--- src/rtl/tdm_mux_tx_if.sv ---
// Parallel-word handshake and serial slot outputs of the TDM transmitter.
interface tdm_mux_tx_if #(
    parameter int unsigned NUM_CH = 4,
    parameter int unsigned SEL_W  = 2
);
    logic [NUM_CH-1:0] in_data;
    logic              in_valid;
    logic              in_ready;
    logic              tdm_out;
    logic [SEL_W-1:0]  tdm_sel;
    logic              slot_valid;
    logic              frame_sync;
    logic              busy;

    // Upstream producer / downstream observer side
    modport master (
        output in_data,
        output in_valid,
        input  in_ready,
        input  tdm_out,
        input  tdm_sel,
        input  slot_valid,
        input  frame_sync,
        input  busy
    );

    // Transmitter side
    modport slave (
        input  in_data,
        input  in_valid,
        output in_ready,
        output tdm_out,
        output tdm_sel,
        output slot_valid,
        output frame_sync,
        output busy
    );
endinterface

--- src/rtl/tdm_mux_tx.sv ---
// TDM transmitter: serialises one NUM_CH-bit word per frame, one channel bit
// per clock, with a one-deep holding buffer so frames run back-to-back.
module tdm_mux_tx #(
    parameter int unsigned NUM_CH = 4,
    parameter int unsigned SEL_W  = 2
) (
    input  logic        clk,
    input  logic        rst,
    tdm_mux_tx_if.slave bus
);
    localparam logic [SEL_W-1:0] LAST_SLOT = SEL_W'(NUM_CH - 1);

    // Reject parameter combinations the slot counter cannot represent
    if (NUM_CH < 2 || NUM_CH > 16 || SEL_W != $clog2(NUM_CH)) begin : g_param_check
        $error("tdm_mux_tx: illegal NUM_CH/SEL_W combination");
    end

    typedef enum logic {
        IDLE = 1'b0,
        SEND = 1'b1
    } state_t;

    state_t            state_q, state_d;
    logic [SEL_W-1:0]  slot_q, slot_d;
    logic [NUM_CH-1:0] active_q, active_d;
    logic [NUM_CH-1:0] hold_q, hold_d;
    logic              hold_full_q, hold_full_d;

    // Output registers; their next values are decoded from next-state so the
    // ports track the current slot with no combinational path from inputs.
    logic              tdm_out_q, tdm_out_d;
    logic [SEL_W-1:0]  tdm_sel_q, tdm_sel_d;
    logic              slot_valid_q, slot_valid_d;
    logic              frame_sync_q, frame_sync_d;
    logic              busy_q, busy_d;
    logic              in_ready_q, in_ready_d;

    logic              accept;
    logic              load_pt;
    logic              send_d;

    // FSM state register
    always_ff @(posedge clk or posedge rst) begin
        if (rst) begin
            state_q <= IDLE;
        end else begin
            state_q <= state_d;
        end
    end

    // Next-state, datapath and output decode
    always_comb begin
        state_d      = state_q;
        slot_d       = slot_q;
        active_d     = active_q;
        hold_d       = hold_q;
        hold_full_d  = hold_full_q;
        tdm_out_d    = 1'b0;
        tdm_sel_d    = '0;
        slot_valid_d = 1'b0;
        frame_sync_d = 1'b0;
        busy_d       = 1'b0;
        in_ready_d   = 1'b1;

        accept  = bus.in_valid & ~hold_full_q;
        load_pt = (state_q == IDLE) || ((state_q == SEND) && (slot_q == LAST_SLOT));

        if (load_pt) begin
            slot_d = '0;
            if (hold_full_q) begin
                // Held word takes over; in_ready is low so nothing new arrives
                active_d    = hold_q;
                hold_full_d = 1'b0;
                state_d     = SEND;
            end else if (accept) begin
                // Bypass straight into the active frame
                active_d = bus.in_data;
                state_d  = SEND;
            end else begin
                state_d = IDLE;
            end
        end else begin
            slot_d = slot_q + SEL_W'(1);
            if (accept) begin
                hold_d      = bus.in_data;
                hold_full_d = 1'b1;
            end
        end

        send_d       = (state_d == SEND);
        slot_valid_d = send_d;
        tdm_sel_d    = send_d ? slot_d : '0;
        tdm_out_d    = send_d & active_d[slot_d];
        frame_sync_d = send_d & (slot_d == '0);
        busy_d       = send_d | hold_full_d;
        in_ready_d   = ~hold_full_d;
    end

    // Datapath and output registers; reset discards any frame in progress
    always_ff @(posedge clk or posedge rst) begin
        if (rst) begin
            slot_q       <= '0;
            active_q     <= '0;
            hold_q       <= '0;
            hold_full_q  <= 1'b0;
            tdm_out_q    <= 1'b0;
            tdm_sel_q    <= '0;
            slot_valid_q <= 1'b0;
            frame_sync_q <= 1'b0;
            busy_q       <= 1'b0;
            in_ready_q   <= 1'b1;
        end else begin
            slot_q       <= slot_d;
            active_q     <= active_d;
            hold_q       <= hold_d;
            hold_full_q  <= hold_full_d;
            tdm_out_q    <= tdm_out_d;
            tdm_sel_q    <= tdm_sel_d;
            slot_valid_q <= slot_valid_d;
            frame_sync_q <= frame_sync_d;
            busy_q       <= busy_d;
            in_ready_q   <= in_ready_d;
        end
    end

    assign bus.tdm_out    = tdm_out_q;
    assign bus.tdm_sel    = tdm_sel_q;
    assign bus.slot_valid = slot_valid_q;
    assign bus.frame_sync = frame_sync_q;
    assign bus.busy       = busy_q;
    assign bus.in_ready   = in_ready_q;

endmodule

--- src/flat_wrapper.sv ---
// flat-port wrapper written by rule: the top's interface ports become plain ports
module tdm_mux_tx_flat 
#(
    parameter int unsigned NUM_CH = 4,
    parameter int unsigned SEL_W  = 2
)
  (clk, rst, bus_in_data, bus_in_valid, bus_in_ready, bus_tdm_out, bus_tdm_sel, bus_slot_valid, bus_frame_sync, bus_busy);
  tdm_mux_tx_if #(.NUM_CH(NUM_CH), .SEL_W(SEL_W)) bus_i ();
  input  logic clk;
  input  logic rst;
  input wire logic [$bits(bus_i.in_data)-1:0] bus_in_data;
  input wire logic [$bits(bus_i.in_valid)-1:0] bus_in_valid;
  output wire logic [$bits(bus_i.in_ready)-1:0] bus_in_ready;
  output wire logic [$bits(bus_i.tdm_out)-1:0] bus_tdm_out;
  output wire logic [$bits(bus_i.tdm_sel)-1:0] bus_tdm_sel;
  output wire logic [$bits(bus_i.slot_valid)-1:0] bus_slot_valid;
  output wire logic [$bits(bus_i.frame_sync)-1:0] bus_frame_sync;
  output wire logic [$bits(bus_i.busy)-1:0] bus_busy;
  assign bus_i.in_data = bus_in_data;
  assign bus_i.in_valid = bus_in_valid;
  assign bus_in_ready = bus_i.in_ready;
  assign bus_tdm_out = bus_i.tdm_out;
  assign bus_tdm_sel = bus_i.tdm_sel;
  assign bus_slot_valid = bus_i.slot_valid;
  assign bus_frame_sync = bus_i.frame_sync;
  assign bus_busy = bus_i.busy;
  tdm_mux_tx #(.NUM_CH(NUM_CH), .SEL_W(SEL_W)) u_core (.clk(clk), .rst(rst), .bus(bus_i));
endmodule
--- config.mk ---
export PLATFORM = ihp-sg13g2
export DESIGN_NAME = tdm_mux_tx_flat
export DESIGN_NICKNAME = d
export VERILOG_FILES = /design/src/rtl/tdm_mux_tx_if.sv /design/src/rtl/tdm_mux_tx.sv /design/src/flat_wrapper.sv
export SDC_FILE = /design/constraint.sdc
export NUM_CORES = 1
export LEC_CHECK = 0
export ABC_AREA = 1
export BUFFER_PORTS_ARGS = -buffer_cell sg13g2_buf_2
export CORE_AREA = 30 30 93 96
export DETAILED_ROUTE_END_ITERATION = 8
export DIE_AREA = 0 0 123 126
export PLACE_DENSITY = 0.55
export RECOVER_POWER = 25
export SYNTH_ARGS = -nofsm -noshare
export SYNTH_HDL_FRONTEND = slang
export SYNTH_SLANG_ARGS = --single-unit
--- constraint.sdc ---
create_clock -name clk -period 1.3 [get_ports clk]
set_input_delay 0.26 -clock clk [delete_from_list [all_inputs] [get_ports clk]]
set_output_delay 0.26 -clock clk [all_outputs]
set_load 0.05 [all_outputs]
; ---- Yosys cells after proc, flatten, opt, wreduce, memory -nomap -nowiden
; Index checks and enable logic that the tools add are counted.
[word_totals]
out_inout_bits = 7
input_bits = 7
word_cells = 37
regBits = 18
[classes]
n_lt_le_gt_ge = 1
muxes = 12
add_sub_neg = 1
n_bitwise = 8
eq_ne = 1
n_reduce_logical = 4
[ops]
columns = cell, count
row1 = 2-to-1 mux 4 bit, 3
row2 = 2-to-1 mux 1 bit, 6
row3 = 2-to-1 mux 2 bit, 2
row4 = inverter 1 bit, 4
row5 = bitwise AND 1 bit, 3
row6 = "< comparator 2 x 3 -> 1 bit, second input constant", 1
row7 = "adder 2 x 1 -> 2 bit, second input constant", 1
row8 = binary-select mux 1 bit (select 2 bit), 1
row9 = "equality test 2 bit, second input constant", 1
row10 = zero test 2 bit, 1
row11 = AND reduction 2 bit, 1
row12 = logical AND 1 bit, 1
row13 = logical OR 1 bit, 1
row14 = bitwise OR 1 bit, 1

; ---- Logic depth before layout (Yosys ltp)
; Gate-level depths: netlist of the first run.
[depth]
ltp_word = 8
mapped_depth = 9
mapped_depth_nobuf = 9

; ---- Least setup slack after synthesis of the first run
; OpenSTA, ideal clock, no wires.
[synth_timing]
path_type = reg-to-reg
startpoint = register u_core.bus.tdm_sel[0] (netlist name)
endpoint = register u_core.tdm_out_q, in the netlist u_core.bus.tdm_out
t_arrival_ns = 0.825
n_path_buf = 0
period_less_slack_ns = 0.946
setup_slack_ns = 0.354
setup_time_ns = 0.121
stages_incl_launch_ff = 9
required_ns = 1.179
cell_sequence = dfrbpq_1 -> nand2_2 -> nand2_2 -> nand2_2 -> nand2b_2 -> nand2_2 -> nand2_1 -> nand2_2 -> a21oi_2
[synth_rtl]
columns = item, line
row1 = to (signal assigned), tdm_mux_tx.sv:117  ; tdm_out_q <= tdm_out_d;
row2 = to (decl), tdm_mux_tx.sv:31  ; logic tdm_out_q, tdm_out_d;

; ---- Final worst setup path of the first run
[layout_timing]
startpoint = register u_core.hold_full_q
endpoint = register u_core.tdm_out_q, in the netlist u_core.bus.tdm_out
[layout_between]
elab_chain_len = 8
word_cells_on_any_way = 11
classes_between = mux (8) / bitwise (3)
[layout_rtl]
columns = item, line
row1 = from (decl), tdm_mux_tx.sv:27  ; logic hold_full_q, hold_full_d;
row2 = from (signal assigned), tdm_mux_tx.sv:116  ; hold_full_q <= hold_full_d;
row3 = inverter 1 bit, tdm_mux_tx.sv:65  ; accept = bus.in_valid & ~hold_full_q;
row4 = bitwise AND 1 bit, tdm_mux_tx.sv:65
row5 = 2-to-1 mux 4 bit, tdm_mux_tx.sv:75  ; end else if (accept) begin
row6 = 2-to-1 mux 4 bit, tdm_mux_tx.sv:70  ; if (hold_full_q) begin
row7 = 2-to-1 mux 4 bit, tdm_mux_tx.sv:68  ; if (load_pt) begin
row8 = binary-select mux 1 bit (select 2 bit), tdm_mux_tx.sv:93  ; tdm_out_d = send_d & active_d[slot_d];
row9 = 2-to-1 mux 1 bit (not written as such), tdm_mux_tx.sv:93
row10 = bitwise AND 1 bit *, tdm_mux_tx.sv:93
row11 = via u_core.tdm_out_d, tdm_mux_tx.sv:31
; Mark *: on every way through the listed nets, which the timed path passes. The rest lies on a longest branch. The select of a mux whose other input is x is not followed.
; A chain may end at the register's enable or synchronous reset.

==> reports/summary.txt, run 1 <==
Status: finished clean
DRT iter0 DRCs: 8
Min-delay src: bus_in_data[3]
CP bufs+invs: 1
CTS max path bufs: 2
Synth Cell Area: 1250 µm²
Worst path required time: 1.35 ns
R2R cell count: 8
Reg-to-reg endpoint: u_core.bus.tdm_out
Setup Total Neg Slack: 0 ns
RSZ-0062 raised after global routing: false
GR Util All Layers: 1.95%
ANT nets after route: 0
Clock Latency Late Sink: 0.17 ns
FP Rows: 17
DP Wirelength: 1.59 mm
First drt pass iteration count: 2
Post-CTS setup repair buffer count: 0
Worst path max stage delay: 0.24 ns
End of the worst hold path: u_core.hold_q[3]
Finished Layout Cells: 99
Net Switching: 597 µW
Hold Path Cell Cnt: 3
Largest net degree at the start of global routing: 9
Post-synth cell types: 17
Design Power: 1.84 mW
Clock share of power: 9.5%
Worst-margin pin slew: 0.194 ns
CTS Sinks: 15
Routability cong.: 0.493
Die ar.: 15500 µm²
Flop pwr share: 54.0%
I/O pin cnt: 14
Tap Count: 0
Clock Tree Root: buf_2
Top delay family on crit path: simple AND/OR/NAND/NOR gates
Number of global-route vias before repair: 507
R2R Path Start: u_core.hold_full_q
DR WL/cell: 20.0 µm
Max_slew headroom: 92.3%
First-pass GRT wire length: 3.11 mm
Setup slack, reg-to-reg: 0.43 ns
WS Path Type: flip-flop to flip-flop
Seq/Total Area, Yosys: 58.6%
GRT overflow: 0
Max-fanout violation count: 0
Post_cts resized: 0
Residual DRC: 0
Peak supply drop: 7.19 mV
P_leak: 165 nW
PD cells: 1290 nW/µm²
Final setup fails: 0
Hold Buf Count CTS: 0
Synth Instances: 79
Largest fanout on the critical path: 5
Nets@finish: 107
Clock Skew: 0.00671 ns
Core box area: 4010 µm²
Initial core utilization: 31.3%
Post-Place Cells: 93
Worst path cell trace: inv_2, nand2_1, nand2_2, nand2b_2, nand2_2, nand2_1, nand2_2, a21oi_2
CTS buffer count: 5
Switching part of the total: 32.5%
Final min period: 0.868 ns
Worst Path Arrival: 0.92 ns
Worst-path clk slew: 0.05 ns
Final WS setup: 0.432 ns
Placement Setup Slack: 0.359 ns
Placed Area: 1380 µm²
Final hold vios: 0
Post-Route WL: 1.98 mm
Design Area, Final: 1430 µm²
Internal power: 1.24 mW
Max-Cap Viols: 0
Post-Synthesis Net Count: 86
FMAX: 1150 MHz
Layout cell share with drive strength beyond 1: 31.3%
Inserted Diodes: 0
Crit-path slowest cell: dfrbpq_1
Min-Delay Path Class: primary input to flip-flop
Period utilisation layout: 66.7%
H-tree Lvls: 2
Most used cell, CP: nand2_2
Initial antenna violation count: 0
Post-synthesis register bit count: 15
Combinational power share: 36.5%
# port buffers: 13
Die width: 123 µm
DR vias: 495
Vias per cell: 5.00
Final Max Tran Viols: 0
Area grow syn2layout: 14.0%
Synth Area per Inst: 15.9 µm²
TritonCTS clock tree: done
Setup crit start kind: flip-flop
Yosys synthesis warning count: 1
Chip Height: 126 µm
CP Capture Type: flip-flop
cells in the final DEF (no fill, tap or decap), drive strengths merged:
cell and count:
nand2 23, inv 20, buf 20, dfrbpq 15
o21ai 6, nand2b 4, a21oi 3, nor2 3
a22oi 2, nor2b 1, nand3 1, and2 1
worst max path at each step:
stage | start | end | slack, ns | depth (start not counted)
2_1_floorplan | u_core.bus.tdm_sel[0] | u_core.bus.tdm_out | 0.35 | 8
3_3_place_gp | bus_in_valid | u_core.bus.tdm_out | 0.36 | 10
3_5_place_dp | bus_in_valid | u_core.bus.tdm_out | 0.36 | 9
4_1_cts | u_core.hold_full_q | u_core.bus.tdm_out | 0.42 | 8
5_1_grt | u_core.hold_full_q | u_core.bus.tdm_out | 0.35 | 8
6_report | u_core.hold_full_q | u_core.bus.tdm_out | 0.43 | 8
synthesized netlist by cell type (all sizes together):
| cell | count | share of area (%) |
|---|---|---|
| nand2 | 23 | 15 |
| inv | 19 | 8.4 |
| buf | 1 | 0.58 |
| and2 | 1 | 0.72 |
| a21oi | 3 | 3.0 |
| nor2b | 1 | 0.72 |
| nand3 | 1 | 0.72 |
| nor2 | 3 | 2.0 |
| o21ai | 6 | 4.3 |
| nand2b | 4 | 3.8 |
| dfrbpq | 15 | 59 |
| a22oi | 2 | 1.7 |
worst register-to-register path, stage delays in order (launching register included):
cell and delay, ns:
dfrbpq_1 0.24, inv_2 0.06, nand2_1 0.07, nand2_2 0.11
nand2b_2 0.05, nand2_2 0.06, nand2_1 0.05, nand2_2 0.05
a21oi_2 0.06
layout make-up:
| type | instances | area, µm² |
|---|---|---|
| clock buffers | 5 | 45.4 |
| clock inverters | 1 | 5.44 |
| fillers | 273 | 2580 |
| inverters | 19 | 105 |
| multi-input cells | 44 | 406 |
| flip-flops and latches | 15 | 735 |
| repair buffers | 15 | 132 |
flip-flops by register name, summed over array words and instances (netlist names):
register               cells
u_core.active_q            4
u_core.hold_q              4
u_core.bus.busy            1
u_core.bus.frame_sync      1
u_core.bus.in_ready        1
u_core.bus.tdm_out         1
u_core.bus.tdm_sel         1
u_core.hold_full_q         1
u_core.slot_q              1
per-layer routing:
metal	track usage, %	vias to the layer above	routed length (µm)	part of all wire [%]
Metal1	-	287	-	-
Metal2	4.96	204	1040	52
Metal3	3.06	4	936	47
Metal4	0	0	6	0.30
Metal5	0	-	0	0
through the flow:
stage	util, %	hold WS (ns)
global placement	34.4	0.280
finish	35.7	0.274
floorplan	-	0.266
detailed placement	34.4	0.282
CTS	35.7	0.265
global route	35.7	0.273
kinds of logic after synthesis:
group / count (synthesis) / share of synthesized area [%]
compound gates: 11 / 9.11
buf+inv: 20 / 8.97
flops: 15 / 58.6
simple gates: 33 / 23.3
power groups by stage:
stage	clock network, mW	logic [mW]	registers, mW
after floorplan	0	0.425	1.10
after global placement	0	0.684	1.00
after detailed placement	0	0.684	1.00
after CTS	0.185	0.687	0.995
after global routing	0.198	0.749	1.01
final	0.176	0.671	0.993
Note: power is estimated with default switching activity, not from simulation.
==> run 2: changes to the inputs <==
clock period = 0.8 ns   (was 1.3 ns; I/O delays follow)
==> run 2 against run 1 <==
Net effect:
- count of clock-buffer cells in the layout rose by 1
- flip-flop and latch count did not move
- non-clock buffer count rose by 11
- final cell count rose by 12%
- cell area rose by 7.7%
- sequential power rose by 64%
- critical path depth did not move
- utilization rose by 2.8 points
==> reports/summary.txt, run 2 (synthesis gave the netlist of run 1 again) <==
CTS buffer count: 5
Initial core utilization: 31.3%
DR WL/cell: 19.5 µm
Clock Skew: 0.0129 ns
Max-fanout violation count: 0
Switching part of the total: 32.8%
Nets@finish: 118
PD cells: 2090 nW/µm²
Die ar.: 15500 µm²
First drt pass iteration count: 2
Worst path max stage delay: 0.20 ns
First-pass GRT wire length: 3.35 mm
Worst path required time: 0.86 ns
Max-Cap Viols: 0
# port buffers: 13
DP Wirelength: 1.70 mm
WS Path Type: flip-flop to flip-flop
CTS Sinks: 15
Status: finished clean
DR vias: 536
Worst path cell trace: nand2_2, nand2_2, nand2_2, nand2b_2, nand2_2, nand2_2, nand2_2, a21oi_2
GRT overflow: 0
# fillers: 270
Clock Tree Root: buf_2
Inserted Diodes: 0
Number of global-route vias before repair: 590
Routability cong.: 0.494
Biggest registers after layout: u_core.active_q (4), u_core.hold_q (4)
FMAX: 1290 MHz
Layout cell share with drive strength beyond 1: 34.2%
Crit-path slowest cell: dfrbpq_2
FP Rows: 17
DRT iter0 DRCs: 34
GR Util All Layers: 2.11%
CTS max path bufs: 2
Tap Count: 0
Clock Latency Late Sink: 0.19 ns
Final min period: 0.773 ns
Initial antenna violation count: 0
Net Switching: 1.06 mW
Vias per cell: 4.83
Largest fanout on the critical path: 6
Post-Route WL: 2.16 mm
Flop pwr share: 50.6%
Max_slew headroom: 91.1%
Worst-margin pin slew: 0.223 ns
Final hold vios: 0
RSZ-0062 raised after global routing: true
Setup crit start kind: flip-flop
Area grow syn2layout: 22.9%
Worst-path clk slew: 0.06 ns
Chip Height: 126 µm
Design Power: 3.22 mW
Internal power: 2.16 mW
Min-Delay Path Class: primary input to flip-flop
ANT nets after route: 0
TritonCTS clock tree: done
I/O pin cnt: 14
Clock share of power: 9.8%
Core box area: 4010 µm²
Worst Path Arrival: 0.84 ns
Most used cell, CP: nand2_2
Die width: 123 µm
Combinational power share: 39.6%
Final Util: 38.4%
Hold Buf Count CTS: 0
Residual DRC: 0
Largest net degree at the start of global routing: 9
Most common cell after layout, fill and taps aside: inv_1
H-tree Lvls: 2
Peak supply drop: 11.2 mV
Post-Place Cells: 100
P_leak: 159 nW
Final Max Tran Viols: 0
Period utilisation layout: 96.6%
Finished Layout Cells: 111
CP Capture Type: flip-flop
Most frequent cells in the layout: inv_1 (19), buf_2 (17), buf_1 (14)
Final setup fails: 0
==> run 2: changes by cell type in the layout (fill, tap and decap cells not counted), sizes merged <==
cell  before  now
buf       20   32
==> run 2: metrics by stage <==
stage                     setup WS, ns   TNS, ns  hold slack (ns)  instance area [µm²]
after floorplan                -0.0496   -0.0496            0.266                 1260
after global placement         -0.0105   -0.0105            0.281                 1440
after detailed placement      -0.00635  -0.00635            0.286                 1440
after CTS                     0.000855         0            0.156                 1540
after global routing           -0.0324    -0.107            0.156                 1540
final                           0.0275         0            0.161                 1540
==> run 2: metal layers <==
metal	GRT usage [%]	vias to the layer above	wire [µm]
Metal1	-	311	-
Metal2	5.11	225	1140
Metal3	3.53	0	1020
Metal4	0	0	0
Metal5	0	-	0
==> run 2: what timing repair did <==
item	4_1_cts	5_1_grt
setup buffers	5	1
setup endpoints to repair	1	8
resized for setup	2	3
pin swaps	1	2
==> run 2: critical path: cells and delay by family (launching register included) <==
family / cells / cell delay (ns)
AO/OA/AOI/OAI: 1 / 0.06
flip-flops: 1 / 0.20
AND/OR/NAND/NOR: 7 / 0.41
==> run 2: worst paths after layout <==
check	startpoint	slack (ns)	cells after the start	endpoint
min	bus_in_data[3]	0.16	3	u_core.hold_q[3]
min reg2reg	u_core.hold_q[0]	0.30	2	u_core.hold_q[0]
max	u_core.slot_q[1]	0.03	8	u_core.bus.tdm_out
max reg2reg	u_core.slot_q[1]	0.03	8	u_core.bus.tdm_out
max in group asynchronous	rst	0.31	3	u_core.bus.frame_sync
min in group asynchronous	rst	0.20	2	u_core.active_q[0]
==> run 2: power groups by stage <==
stage | registers [mW] | clock network [mW] | logic [mW]
3_5_place_dp | 1.64 | 0 | 1.19
2_1_floorplan | 1.80 | 0 | 0.691
5_1_grt | 1.65 | 0.359 | 1.40
6_report | 1.63 | 0.317 | 1.27
3_3_place_gp | 1.64 | 0 | 1.18
4_1_cts | 1.63 | 0.329 | 1.27
==> run 2: cell type report <==
type | count | area, µm² | share of cell area (%)
Clock inverter | 1 | 5.44 | 0.353
Inverter | 19 | 105 | 6.83
Multi-Input combinational cell | 44 | 417 | 27.1
Timing Repair Buffer | 26 | 218 | 14.1
Sequential cell | 15 | 742 | 48.2
Clock buffer | 6 | 52.6 | 3.42
==> run 3: changes to the inputs <==
CORE_AREA = 18 18 81 84   (was 30 30 93 96)
DIE_AREA = 0 0 99 102   (was 0 0 123 126)
REMOVE_ABC_BUFFERS = 1   (was not set)
==> run 3 against run 2 <==
Net effect:
- global-route usage up 1.0 points
- flip-flop and latch count did not move
- utilization rose by 1.2 points
- worst setup slack worse by 0.020 ns
- largest cell class unchanged
==> reports/summary.txt, run 3 (synthesis gave the netlist of run 1 again) <==
CTS max path bufs: 2
TritonCTS clock tree: done
Final Util: 39.6%
# fillers: 279
Final WS setup: 0.00744 ns
ANT nets after route: 0
Max-fanout violation count: 0
Max_slew headroom: 91.5%
First-pass GRT wire length: 3.25 mm
Final Max Tran Viols: 0
Final hold vios: 0
PD cells: 2080 nW/µm²
Initial antenna violation count: 0
Worst Path Arrival: 0.86 ns
Die width: 99 µm
CTS Sinks: 15
Routability cong.: 0.452
Hold Buf Count CTS: 0
Most frequent cells in the layout: inv_1 (17), buf_2 (17), buf_1 (16)
DR WL/cell: 17.6 µm
Clock Skew: 0.00515 ns
Initial core utilization: 31.3%
WS Path Type: flip-flop to flip-flop
I/O pin cnt: 14
Largest net degree at the start of global routing: 9
Nets@finish: 122
Post-Route WL: 2.01 mm
Worst-margin pin slew: 0.214 ns
Worst-path clk slew: 0.05 ns
Worst path max stage delay: 0.19 ns
Clock Latency Late Sink: 0.18 ns
Inserted Diodes: 0
Status: finished clean
DP Wirelength: 1.56 mm
Tap Count: 0
Vias per cell: 4.87
Residual DRC: 0
Hold Slack: 0.165 ns
Most used cell, CP: nand2_2
CP Capture Type: flip-flop
Area grow syn2layout: 26.8%
Biggest registers after layout: u_core.active_q (4), u_core.hold_q (4)
Largest fanout on the critical path: 7
H-tree Lvls: 2
Min-Delay Path Class: primary input to flip-flop
Worst path required time: 0.86 ns
DRT iter0 DRCs: 50
GRT overflow: 0
Setup crit start kind: flip-flop
Detail Route Metal4 WL: 24 µm
RSZ-0062 raised after global routing: true
CTS buffer count: 5
Chip Height: 102 µm
Max-Cap Viols: 0
GR Util All Layers: 3.16%
DR vias: 555
CP bufs+invs: 1
Placement Setup Slack: -0.0101 ns
Peak supply drop: 6.32 mV
Final min period: 0.793 ns
Layout cell share with drive strength beyond 1: 36.8%
Design Power: 3.31 mW
Die ar.: 10100 µm²
Final setup fails: 0
Worst path cell trace: nand2_2, nand2_2, buf_1, nand2_2, nand2_2, nand2_2, nand2_2, a21oi_2
First drt pass iteration count: 4
WL Metal2: 1.24 mm
Number of global-route vias before repair: 554
P_leak: 153 nW
Period utilisation layout: 99.1%
# port buffers: 13
Core box area: 4010 µm²
Clock Tree Root: buf_2
DR WL Metal3: 745 µm
Crit-path slowest cell: dfrbpq_2
Top delay family on crit path: simple AND/OR/NAND/NOR gates
FMAX: 1260 MHz
FP Rows: 17
[run 3: stage by stage]
step | TNS [ns] | instances | area [µm²]
final | 0 | 114 | 1590
after global routing | -0.191 | 114 | 1590
after CTS | -0.00176 | 110 | 1510
after detailed placement | -0.0101 | 103 | 1450
after global placement | -0.0103 | 103 | 1450
after floorplan | -2.51 | 78 | 1250
[run 3: path summary, 6_finish.rpt]
path,from,to,cells past startpoint,slack (ns)
max,u_core.bus.tdm_sel[0],u_core.bus.tdm_out,8,0.007
min in group asynchronous,rst,u_core.bus.frame_sync,2,0.20
max in group asynchronous,rst,u_core.bus.in_ready,3,0.32
min,bus_in_data[0],u_core.hold_q[0],3,0.17
max reg2reg,u_core.bus.tdm_sel[0],u_core.bus.tdm_out,8,0.007
min reg2reg,u_core.hold_q[2],u_core.hold_q[2],2,0.30
[run 3: area by class of cell]
cell class | count | area [µm²] | area share [%]
multi-input cells | 44 | 428 | 26.9
flip-flops and latches | 15 | 738 | 46.5
inverters | 19 | 109 | 6.85
clock inverters | 1 | 5.44 | 0.342
repair buffers | 30 | 263 | 16.6
clock buffers | 5 | 45.4 | 2.85
[run 3: timing repair]
| action | in CTS | in global routing |
|---|---|---|
| setup buffers | 1 | 4 |
| cloned | 0 | 0 |
| hold endpoints to repair | 0 | 0 |
| setup endpoints to repair | 3 | 10 |
| gates resized for setup | 1 | 13 |
| pin swaps | 1 | 5 |
[run 3: tightest hold or removal path, stage by stage]
cell and delay [ns]:
buf_2 0.06, inv_1 0.04, o21ai_1 0.06
[run 3: report_power, final]
part | internal, mW | switching (mW)
sequential | 1.52 | 0.0937
clock | 0.127 | 0.165
combinational | 0.571 | 0.835
[run 3: per-layer routing]
layer	track usage [%]	share of wire, %
Metal2	9.03	62
Metal5	0	0
Metal4	0	1.2
Metal3	4.12	37
